`src/rtl/frame_scanout_pkg.sv`:
```
// Shared constants, swap-state encoding and address helper for the frame scanout block.
package frame_scanout_pkg;

    // Framebuffer geometry: 160x120 pixels per buffer, each pixel covers 4x4 screen pixels
    localparam int unsigned FB_W      = 160;
    localparam int unsigned FB_H      = 120;
    localparam int unsigned FB_SCALE  = 4;
    localparam int unsigned FB_WORDS  = FB_W * FB_H;
    localparam int unsigned FB_ADDR_W = 16;

    // RGB444 layout {r, g, b}
    localparam int unsigned RGB_R_W = 4;
    localparam int unsigned RGB_G_W = 4;
    localparam int unsigned RGB_B_W = 4;
    localparam int unsigned RGB_W   = RGB_R_W + RGB_G_W + RGB_B_W;

    typedef enum logic {
        SWAP_IDLE = 1'b0,
        SWAP_ACK  = 1'b1
    } swap_state_e;

    // Word address of the buffer pixel under screen position (h, v) in buffer sel
    function automatic logic [FB_ADDR_W-1:0] fb_pixel_addr(input logic       sel,
                                                           input logic [9:0] h,
                                                           input logic [9:0] v);
        int unsigned a;
        a = (sel ? FB_WORDS : 32'd0)
          + (32'(v) / FB_SCALE) * FB_W
          + (32'(h) / FB_SCALE);
        return a[FB_ADDR_W-1:0];
    endfunction

endpackage

```
`src/rtl/frame_scanout_pipe_delay.sv`:
```
// Fixed-depth shift register with asynchronous clear, used to carry timing flags
// alongside the framebuffer read.
module pipe_delay #(
    parameter int WIDTH = 1,
    parameter int DEPTH = 1
) (
    input  logic             clk_i,
    input  logic             rst_i,
    input  logic [WIDTH-1:0] d_i,
    output logic [WIDTH-1:0] q_o
);

    logic [WIDTH-1:0] stage_q [DEPTH];

    // Shift one stage per clock; clear every stage on reset
    always_ff @(posedge clk_i or posedge rst_i) begin
        if (rst_i) begin
            for (int i = 0; i < DEPTH; i++) stage_q[i] <= '0;
        end else begin
            stage_q[0] <= d_i;
            for (int i = 1; i < DEPTH; i++) stage_q[i] <= stage_q[i-1];
        end
    end

    assign q_o = stage_q[DEPTH-1];

endmodule

```
`src/rtl/frame_scanout.sv`:
```
// Framebuffer scanout: turns timing-generator coordinates into framebuffer reads,
// realigns the returned pixel with delayed sync, and double-buffers on frame edges.
module frame_scanout
    import frame_scanout_pkg::*;
#(
    parameter int          MEM_LATENCY = 2,
    parameter logic [11:0] BORDER_RGB  = 12'h000
) (
    input  logic        pix_clk,
    input  logic        reset,
    input  logic [9:0]  hcount,
    input  logic [9:0]  vcount,
    input  logic        active,
    input  logic        hsync,
    input  logic        vsync,
    output logic [15:0] fb_addr,
    output logic        fb_rd,
    input  logic [11:0] fb_data,
    input  logic        swap_req,
    output logic        swap_ack,
    output logic        buf_sel,
    output logic [3:0]  vga_r,
    output logic [3:0]  vga_g,
    output logic [3:0]  vga_b,
    output logic        vga_hsync,
    output logic        vga_vsync,
    output logic [15:0] frame_count
);

    logic [15:0] addr_p0_q;
    logic        rd_p0_q;
    logic [2:0]  flags_p1;
    logic [11:0] rgb_p2_q;
    logic        hsync_p2_q;
    logic        vsync_p2_q;

    swap_state_e state_q, state_d;
    logic        buf_sel_q, buf_sel_d;
    logic [15:0] frame_count_q, frame_count_d;
    logic        at480, at480_q, boundary;

    // Stage 0: issue the framebuffer read; address holds outside the active area
    always_ff @(posedge pix_clk or posedge reset) begin
        if (reset) begin
            addr_p0_q <= '0;
            rd_p0_q   <= 1'b0;
        end else begin
            rd_p0_q <= active;
            if (active) addr_p0_q <= fb_pixel_addr(buf_sel_q, hcount, vcount);
        end
    end

    // Stage 1: flags ride MEM_LATENCY+1 cycles so they line up with returning fb_data
    pipe_delay #(
        .WIDTH (3),
        .DEPTH (MEM_LATENCY + 1)
    ) u_flag_dly (
        .clk_i (pix_clk),
        .rst_i (reset),
        .d_i   ({active, hsync, vsync}),
        .q_o   (flags_p1)
    );

    // Stage 2: register colour (border outside active area) together with the syncs
    always_ff @(posedge pix_clk or posedge reset) begin
        if (reset) begin
            rgb_p2_q   <= '0;
            hsync_p2_q <= 1'b0;
            vsync_p2_q <= 1'b0;
        end else begin
            rgb_p2_q   <= flags_p1[2] ? fb_data : BORDER_RGB;
            hsync_p2_q <= flags_p1[1];
            vsync_p2_q <= flags_p1[0];
        end
    end

    // Frame boundary is the rising edge of vcount==480 against last cycle's compare
    assign at480    = (vcount == 10'd480);
    assign boundary = at480 && !at480_q;

    // Swap/frame state register; compare history resets high so a line already at
    // 480 when reset releases is not mistaken for a fresh frame edge
    always_ff @(posedge pix_clk or posedge reset) begin
        if (reset) begin
            state_q       <= SWAP_IDLE;
            buf_sel_q     <= 1'b0;
            frame_count_q <= '0;
            at480_q       <= 1'b1;
        end else begin
            state_q       <= state_d;
            buf_sel_q     <= buf_sel_d;
            frame_count_q <= frame_count_d;
            at480_q       <= at480;
        end
    end

    // Next-state: toggle buffer and enter ACK for one cycle on a requested boundary
    always_comb begin
        state_d       = state_q;
        buf_sel_d     = buf_sel_q;
        frame_count_d = frame_count_q;
        if (boundary) frame_count_d = frame_count_q + 16'd1;
        if (state_q == SWAP_ACK) begin
            state_d = SWAP_IDLE;
        end else if (boundary && swap_req) begin
            state_d   = SWAP_ACK;
            buf_sel_d = ~buf_sel_q;
        end
    end

    assign fb_addr     = addr_p0_q;
    assign fb_rd       = rd_p0_q;
    assign vga_r       = rgb_p2_q[RGB_B_W + RGB_G_W +: RGB_R_W];
    assign vga_g       = rgb_p2_q[RGB_B_W +: RGB_G_W];
    assign vga_b       = rgb_p2_q[0 +: RGB_B_W];
    assign vga_hsync   = hsync_p2_q;
    assign vga_vsync   = vsync_p2_q;
    assign swap_ack    = (state_q == SWAP_ACK);
    assign buf_sel     = buf_sel_q;
    assign frame_count = frame_count_q;

endmodule

```
`config.mk`:
```
export PLATFORM = asap7
export DESIGN_NAME = frame_scanout
export DESIGN_NICKNAME = d
export VERILOG_FILES = /design/src/rtl/frame_scanout_pkg.sv /design/src/rtl/frame_scanout_pipe_delay.sv /design/src/rtl/frame_scanout.sv
export SDC_FILE = /design/constraint.sdc
export NUM_CORES = 1
export LEC_CHECK = 0
export BUFFER_PORTS_ARGS = -buffer_cell BUFx2_ASAP7_75t_R
export CAP_MARGIN = 20
export CORE_MARGIN = 1.5
export CORE_UTILIZATION = 55
export CORNER = TC
export DETAILED_ROUTE_END_ITERATION = 16
export HOLD_SLACK_MARGIN = 6.0
export MAX_ROUTING_LAYER = M5
export PLACE_DENSITY = 0.85
export SYNTH_ARGS = -nofsm -noshare
export SYNTH_HDL_FRONTEND = slang
export SYNTH_HIERARCHICAL = 1
export SYNTH_MINIMUM_KEEP_SIZE = 0
export SYNTH_SLANG_ARGS = --single-unit
export TNS_END_PERCENT = 30
```
`constraint.sdc`:
```
# times in ps, capacitances in fF
create_clock -name pix_clk -period 590 [get_ports pix_clk]
set_input_delay 29.5 -clock pix_clk [delete_from_list [all_inputs] [get_ports pix_clk]]
set_output_delay 29.5 -clock pix_clk [all_outputs]
set_load 0.5 [all_outputs]
```
After elaboration in Yosys (flattened, before gate mapping)
Index checks and enable logic that the tools add are counted.
{"block": "totals", "regBits": 59, "in_bits": 38, "out_inout_bits": 49, "elab_cells": 27}
{"block": "op_classes", "add_sub_neg": 3, "mul": 1, "n_eq_ne": 1, "n_mux": 4, "bitwise_logic": 2, "n_reduce_logical": 4}
{"operator": "$add A15 B16 Y16", "count": 1}
{"operator": "$add A16 B1 Y16 const B", "count": 1}
{"operator": "$add A16 B8 Y16", "count": 1}
{"operator": "$mux W15", "count": 1}
{"operator": "$mux W12", "count": 1}
{"operator": "$mul A8 B3 Y11 const B", "count": 1}
{"operator": "$eq A10 B9 Y1 const B", "count": 1}
{"operator": "$logic_and A1 B1 Y1", "count": 2}
{"operator": "$mux W1", "count": 2}
{"operator": "$not A1 Y1", "count": 2}
{"operator": "$reduce_and A2 Y1", "count": 1}
{"operator": "$logic_not A1 Y1", "count": 1}

Logic depth before layout (Yosys ltp)
Gate-level depths: netlist of the first run.
{"block": "depth", "ltp_word": 5, "mapped_depth": 12, "depth_no_buf": 11}

By module
Netlist of the first run, hierarchy kept.
{"module": "frame_scanout", "instances": 1, "cells_each": 291, "area_each_um2": 42.005, "seq_area_each_um2": 18.954}
{"module": "pipe_delay", "instances": 1, "cells_each": 23, "area_each_um2": 4.403, "seq_area_each_um2": 3.412}

Worst setup path before layout of the first run
Ideal clock, no wire load.
{"block": "synth_timing", "path_kind": "input to register", "from": "in vcount[2]", "to": "reg addr_p0_q[14], in the netlist fb_addr[14]", "arrival_ps": 407.9, "t_required_ps": 561.9, "path_slack_ps": 154.0, "stages": 11, "path_cell_list": "BUFx2 AND2x2 FAx1 FAx1 FAx1 NOR2x1 FAx1 INVx1 AND2x2 OA211x2 AOI221x1"}
{"block": "synth_via", "elab_chain_cells": 3}
{"item": "from (decl)", "line_no": "frame_scanout.sv:12", "text": "input logic [9:0] vcount,"}
{"item": "$mul A8 B3 Y11", "line_no": "frame_scanout_pkg.sv:28", "text": "+ (32'(v) / FB_SCALE) * FB_W"}
{"item": "$add A15 B16 Y16", "line_no": "frame_scanout_pkg.sv:28"}
{"item": "$add A16 B8 Y16", "line_no": "frame_scanout_pkg.sv:29", "text": "+ (32'(h) / FB_SCALE);"}
{"item": "to (signal assigned)", "line_no": "frame_scanout.sv:49", "text": "if (active) addr_p0_q <= fb_pixel_addr(buf_sel_q, hcount, vcount);"}
{"item": "to (decl)", "line_no": "frame_scanout.sv:30", "text": "logic [15:0] addr_p0_q;"}
No other way between the ends.
A chain may end at the register's enable or synchronous reset.

Final worst setup path of the first run
{"block": "layout_timing", "from": "in vcount[4]", "to": "reg addr_p0_q[14], in the netlist fb_addr[14]"}
The elaborated chain is that of the path after synthesis.

==> reports/qor.csv, run 1 <==
stage;metric;value;unit
route;firstDrtPassIters;2;
sta;finalClockSkew;5.71;ps
cts;clk_latency;61;ps
worst_setup_path;start_kind;primary input;
global_routing;grt.overflow.total;0;
sta;period_share;68.6;%
yosys;synthCells;314;
placement;place_congestion;0.547;
cts;cts_setup_buffers;0;
power_and_ir_drop;p_total;255;µW
sta;max-slew-margin-rel;29.6;%
run;drv_cap;0;
worst_setup_path;cp_max_fo;8;
yosys;ys_seq_elements;59;
sta;min_period;405;ps
finish;nNetsFinal;546;
die;ios;87;
cts;cts_tree;built;
power_and_ir_drop;p_leak;41.2;nW
yosys;seq_area_frac_synth;48.2;%
placement;hpwl;675;µm
finish;final_util;74.8;%
power_and_ir_drop;ir_worst_vdd;1.32;mV
route;first_iter_violations;105;
sta;holdWs;10.7;ps
route;ant_nets;0;
yosys;yosys_most_used_dff;DFFASRHQNx1;
cts;htreeDepth;3;
route;wl_m2;331;µm
die;initial_utilization;57.1;%
cts;cts_resized;0;
yosys;synth_area_leader_cell;DFFASRHQNx1;
cts;cts.sinks;59;
placement;post_dp_cell_area;55.7;µm²
placement;portBuffers;84;
worst_setup_path;endpoint_kind;flop;
finish;layout-drive-gt1-share;48.2;%
route;avgRoutedWirePerCell;1.56;µm
die;core.rowCount;33;
worst_setup_path;critical_path_required;628;ps
die;coreArea;81.3;µm²
worst_hold_path;hold_class;in -> reg;
yosys;yosysMostFrequentCell;INVx1;
yosys;ys.warnings.count;33;
power_and_ir_drop;p_per_area;4190;nW/µm²
route;wl;895;µm
worst_setup_path;crit_type;in -> reg;
finish;layout-area-overhead-vs-synth;31.0;%
cts;root_buffer;BUFx2;
route;drc;0;
cts;cts_buffer_depth;2;
route;routed_via_density;5.61;
finish;design_area;60.8;µm²
global_routing;grt_pass1_wl;1.43;mm
yosys;synth.area.top_cells;DFFASRHQNx1 48%, INVx1 6.2%, XNOR2x2 6.2%;
cts;clk_pin_slew;32;ps
sta;rsz0062_at_grt;no;
route;dr.max_layer_used;M5;
sta;finalHoldViolCount;0;
global_routing;grt_usage;9.60;%
sta;fin_tns_setup;0;ps
global_routing;grt_pass1_vias;3122;
route;vias;3208;
sta;drv_slew;0;
yosys;synth_cell_types;37;
cts;cts_buffers;9;
die;die_w;12.2;µm
finish;antenna_cells;0;
sta;timing.fmax;2470;MHz
global_routing;grt_start_max_net_pins;51;
sta;tightest_slew;225;ps
worst_setup_path;cp_data_arrival_time;443;ps
sta;setup_violations;0;
route;wl_m3;452;µm
route;wl_m4;66;µm
yosys;syn_area_per_cell;0.148;µm²
die;die-area;148;µm²
yosys;netlist_area;46.4;µm²
die;die_h;12.2;µm
outcome;status;complete, no violations;
yosys;synth_top_area_share;48.2;%
yosys;synthTopCellsByCount;66 x INVx1, 59 x DFFASRHQNx1, 20 x AND2x2;
yosys;synthArstFlopShare;100;%
-- power by group --
part	switching, mW	internal (mW)	total, mW
logic	0.0359	0.0379	0.0739
registers	0.00506	0.0978	0.103
clock network	0.0459	0.0319	0.0778
total	0.0868	0.168	0.255
-- layer usage --
layer | track usage, % | vias to the layer above
M2 | 15.6 | 1727
M7 | - | -
M1 | - | 1263
M4 | 1.89 | 48
M6 | - | 0
M5 | 2.90 | 0
M3 | 15.5 | 170
-- worst max-delay path: stages --
cell	delay (ps)
BUFx2	15
BUFx2	28
AND2x2	28
FAx1	94
FAx1	49
FAx1	44
NOR2x1	26
FAx1	34
INVx1	13
AND2x2	26
OA211x2	37
AOI221x1	15
-- final timing paths --
kind / from / endpoint / slack [ps] / depth (start not counted)
worst min-delay path: vcount[0] / at480_q$_DFF_PP1_ / 11 / 4
min in group asynchronous: reset / u_flag_dly/q_o[1]$_DFF_PP0_ / 20 / 5
worst max-delay path: vcount[4] / fb_addr[14]$_DFFE_PP0P_ / 185 / 12
worst max register to register: buf_sel$_DFFE_PP0P_ / fb_addr[14]$_DFFE_PP0P_ / 238 / 8
worst min register to register: u_flag_dly/stage_q[6]$_DFF_PP0_ / u_flag_dly/stage_q[3]$_DFF_PP0_ / 43 / 1
max in group asynchronous: reset / at480_q$_DFF_PP1_ / 456 / 3
-- cell families (layout without fill, tap and decap cells) --
family,count (synthesis),in the layout,share of synthesized area [%]
fa+ha+maj,12,12,4.49
buf+inv,92,227,10.7
other cells,2,59,0.189
simple gates,79,79,16.0
compound gates,45,45,11.8
xor+xnor,25,25,8.70
flops,59,59,48.2
-- state kept, by name (all words and copies together) (netlist names) --
register / count
fb_addr: 16
frame_count: 16
rgb_p2_q: 12
u_flag_dly/stage_q: 6
u_flag_dly/q_o: 3
at480_q: 1
buf_sel: 1
fb_rd: 1
swap_ack: 1
vga_hsync: 1
vga_vsync: 1
-- metrics by stage --
| step | cells | setup slack, ps |
|---|---|---|
| after floorplan | 371 | 154 |
| after detailed placement | 506 | 136 |
| after CTS | 570 | 188 |
| after global placement | 506 | 140 |
| after global routing | 572 | 177 |
| final | 572 | 185 |
-- area by class of cell --
type	instances	area (µm²)
Timing Repair Buffer	134	9.77
Clock inverter	5	0.423
Tap cell	66	1.92
Inverter	77	3.69
Fill cell	412	20.5
Tie cell	59	2.58
Multi-Input combinational cell	161	19.0
Clock buffer	11	1.04
Sequential cell	59	22.4
-- layout by cell type, fill, tap and decap left out, types with 4 or more instances in the layout --
master       instances
INVx3               12
AND2x2              20
TIEHIx1             59
AO21x1               6
FAx1                 7
OA211x2              5
BUFx2              143
OA21x2              18
DFFASRHQNx1         59
MAJx2                5
NOR2x1              13
OR4x1                5
NAND2x1             13
OR2x2                7
OR3x1                8
INVx1               65
XNOR2x2             18
AND4x1               4
XOR2x2               5
-- what timing repair did --
| item | in CTS | in global routing |
|---|---|---|
| endpoints found under the setup margin | 0 | 0 |
| endpoints found under the hold margin | 32 | 2 |
| hold buffers | 48 | 2 |
(Power assumes the default switching activity.)
==> inputs of run 2 (changes only) <==
==> constraint.sdc (replaced) <==
# times in ps, capacitances in fF
create_clock -name pix_clk -period 395 [get_ports pix_clk]
set_input_delay 19.75 -clock pix_clk [delete_from_list [all_inputs] [get_ports pix_clk]]
set_output_delay 19.75 -clock pix_clk [all_outputs]
set_load 0.5 [all_outputs]
==> reports/qor.csv, run 2 (synthesis results as in run 1) <==
stage;metric;value;unit;change
sta;finalHoldViolCount;0;;unchanged
route;wl;966;µm;was 895 µm
finish;nNetsFinal;579;;was 546
sta;min_period;334;ps;
worst_hold_path;hold_path_depth;4;;unchanged
power_and_ir_drop;p_per_area;6260;nW/µm²;was 4190 nW/µm²
route;wl_m2;353;µm;was 331 µm
outcome;status;complete, no violations;;unchanged
finish;layout-area-overhead-vs-synth;37.0;%;was 31.0%
route;ant_nets;0;;unchanged
power_and_ir_drop;p_total;398;µW;was 255 µW
global_routing;grt.overflow.total;0;;unchanged
sta;rsz0062_at_grt;no;;unchanged
cts;hold_buffers;66;;was 48
finish;layout-drive-gt1-share;51.4;%;was 48.2%
sta;max-slew-margin-rel;48.5;%;was 29.6%
die;die_w;12.2;µm;unchanged
power_and_ir_drop;ir_worst_vdd;1.99;mV;was 1.32 mV
worst_setup_path;cp_max_fo;8;;unchanged
worst_setup_path;critical_path_required;436;ps;was 628 ps
worst_setup_path;endpoint_kind;flop;;unchanged
placement;portBuffers;84;;unchanged
sta;tightest_slew;165;ps;was 225 ps
cts;htreeDepth;3;;unchanged
sta;timing.fmax;3000;MHz;
worst_setup_path;crit_path_top_delay_cell;FAx1;;unchanged
route;wl_m3;495;µm;was 452 µm
worst_setup_path;rr_worst_depth;9;;was 8
sta;drv_slew;0;;unchanged
die;ios;87;;unchanged
global_routing;grt_pass1_vias;3362;;was 3122
sta;finalClockSkew;7.15;ps;was 5.71 ps
cts;cts_tree;built;;unchanged
worst_setup_path;start_kind;primary input;;unchanged
finish;fillers;390;;was 412
cts;cts_buffers;9;;unchanged
worst_setup_path;critical_path.top_delay_family;simple AND/OR/NAND/NOR gates;;was adder cells
route;avgRoutedWirePerCell;1.60;µm;was 1.56 µm
die;die-area;148;µm²;unchanged
die;initial_utilization;57.1;%;unchanged
cts;clk_latency;64;ps;was 61 ps
worst_setup_path;path_cells;BUFx2 > AND2x2 > FAx1 > INVx1 > AND2x2 > AO21x1 > AND3x1 > OR3x1 > OA211x2 > AO221x1;;was BUFx2 > BUFx2 > AND2x2 > FAx1 > FAx1 > FAx1 > NOR2x1 > FAx1 > INVx1 > AND2x2 > OA211x2 > AOI221x1
cts;cts_buffer_depth;2;;unchanged
sta;period_share;84.5;%;
cts;cts.sinks;59;;unchanged
worst_setup_path;rrSetupSlack;73;ps;was 238 ps
sta;setup_violations;0;;unchanged
worst_setup_path;crit_type;in -> reg;;unchanged
global_routing;grt_pass1_wl;1.57;mm;was 1.43 mm
cts;cts_setup_buffers;0;;unchanged
route;firstDrtPassIters;2;;unchanged
worst_setup_path;cp_data_arrival_time;374;ps;was 443 ps
route;drc;0;;unchanged
route;first_iter_violations;52;;was 105
worst_setup_path;worst_path_most_repeated_cell;AND2x2;;was FAx1
worst_setup_path;cp_num_cells;10;;was 12
finish;final_cell_mix;163 x BUFx2, 65 x INVx1, 59 x DFFASRHQNx1, 59 x TIEHIx1, 19 x AND2x2;;was 143 x BUFx2, 65 x INVx1, 59 x DFFASRHQNx1, 59 x TIEHIx1, 20 x AND2x2
power_and_ir_drop;p_leak;45.0;nW;was 41.2 nW
finish;antenna_cells;0;;unchanged
route;wl_m4;82;µm;was 66 µm
sta;fin_tns_setup;0;ps;unchanged
cts;clk_pin_slew;34;ps;was 32 ps
global_routing;grt_start_max_net_pins;31;;was 51
worst_hold_path;hold_class;in -> reg;;unchanged
die;core.rowCount;33;;unchanged
cts;root_buffer;BUFx2;;unchanged
placement;place_congestion;0.574;;was 0.547
finish;final_common_cell;BUFx2;;unchanged
placement;hpwl;693;µm;was 675 µm
die;coreArea;81.3;µm²;unchanged
worst_setup_path;cp_num_buf_inv;2;;was 3
die;die_h;12.2;µm;unchanged
worst_setup_path;critPathMaxStageDelay;100;ps;was 94 ps
cts;cts_resized;0;;unchanged
route;vias;3465;;was 3208
global_routing;grt_usage;10.6;%;was 9.60%
route;routed_via_density;5.73;;was 5.61
run;drv_cap;0;;unchanged
## run 2: changes by cell type in the layout (fill, tap and decap cells not counted), sizes merged
cell	previous run	this run
BUF	145	179
INV	82	81
## run 2: metrics by stage
stage	hold WS [ps]	instance area (µm²)	instances	utilization, %	setup slack, ps
after global placement	25.2	56.9	519	70.0	7.50
after global routing	6.67	63.6	605	78.2	51.4
after floorplan	5.00	49.3	371	-	-9.73
final	9.03	63.6	605	78.2	61.4
after detailed placement	25.3	56.9	519	70.0	-6.37
after CTS	6.19	63.3	601	77.9	62.9
## run 2: layout make-up
type | instances | area, µm² | share of cell area (%)
Clock buffer | 12 | 1.24 | 1.95
Clock inverter | 4 | 0.365 | 0.573
Tap cell | 66 | 1.92 | 3.03
Tie cell | 59 | 2.58 | 4.06
Timing Repair Buffer | 167 | 12.4 | 19.4
Multi-Input combinational cell | 161 | 19.1 | 30.0
Sequential cell | 59 | 22.4 | 35.2
Inverter | 77 | 3.69 | 5.80
## run 2: worst min-delay path, stage by stage
cell    delay [ps]
BUFx2           15
BUFx2           18
BUFx2           17
OA21x2          22
## run 2: worst paths after layout
kind                                                  from                              end
min in group asynchronous                            reset      u_flag_dly/q_o[1]$_DFF_PP0_
setup / recovery                                 vcount[5]          fb_addr[15]$_DFFE_PP0P_
hold reg to reg            u_flag_dly/stage_q[7]$_DFF_PP0_  u_flag_dly/stage_q[4]$_DFF_PP0_
max in group asynchronous                            reset       frame_count[4]$_DFFE_PP0P_
setup reg to reg                       buf_sel$_DFFE_PP0P_          fb_addr[14]$_DFFE_PP0P_
hold / removal                                   hcount[5]           fb_addr[3]$_DFFE_PP0P_
## run 2: power breakdown
group	total, mW	internal (mW)	switching, mW
Sequential	0.153	0.146	0.00741
Combinational	0.118	0.0624	0.0554
Clock	0.127	0.0574	0.0695
Total	0.398	0.266	0.132
## run 2: metal layers
metal | vias to the layer above | share of wire [%] | global-route usage, %
M1 | 1329 | - | -
M2 | 1893 | 37 | 17.0
M3 | 203 | 51 | 17.7
M4 | 40 | 8.5 | 2.34
M5 | 0 | 3.5 | 2.33
M6 | 0 | 0 | -
M7 | - | 0 | -
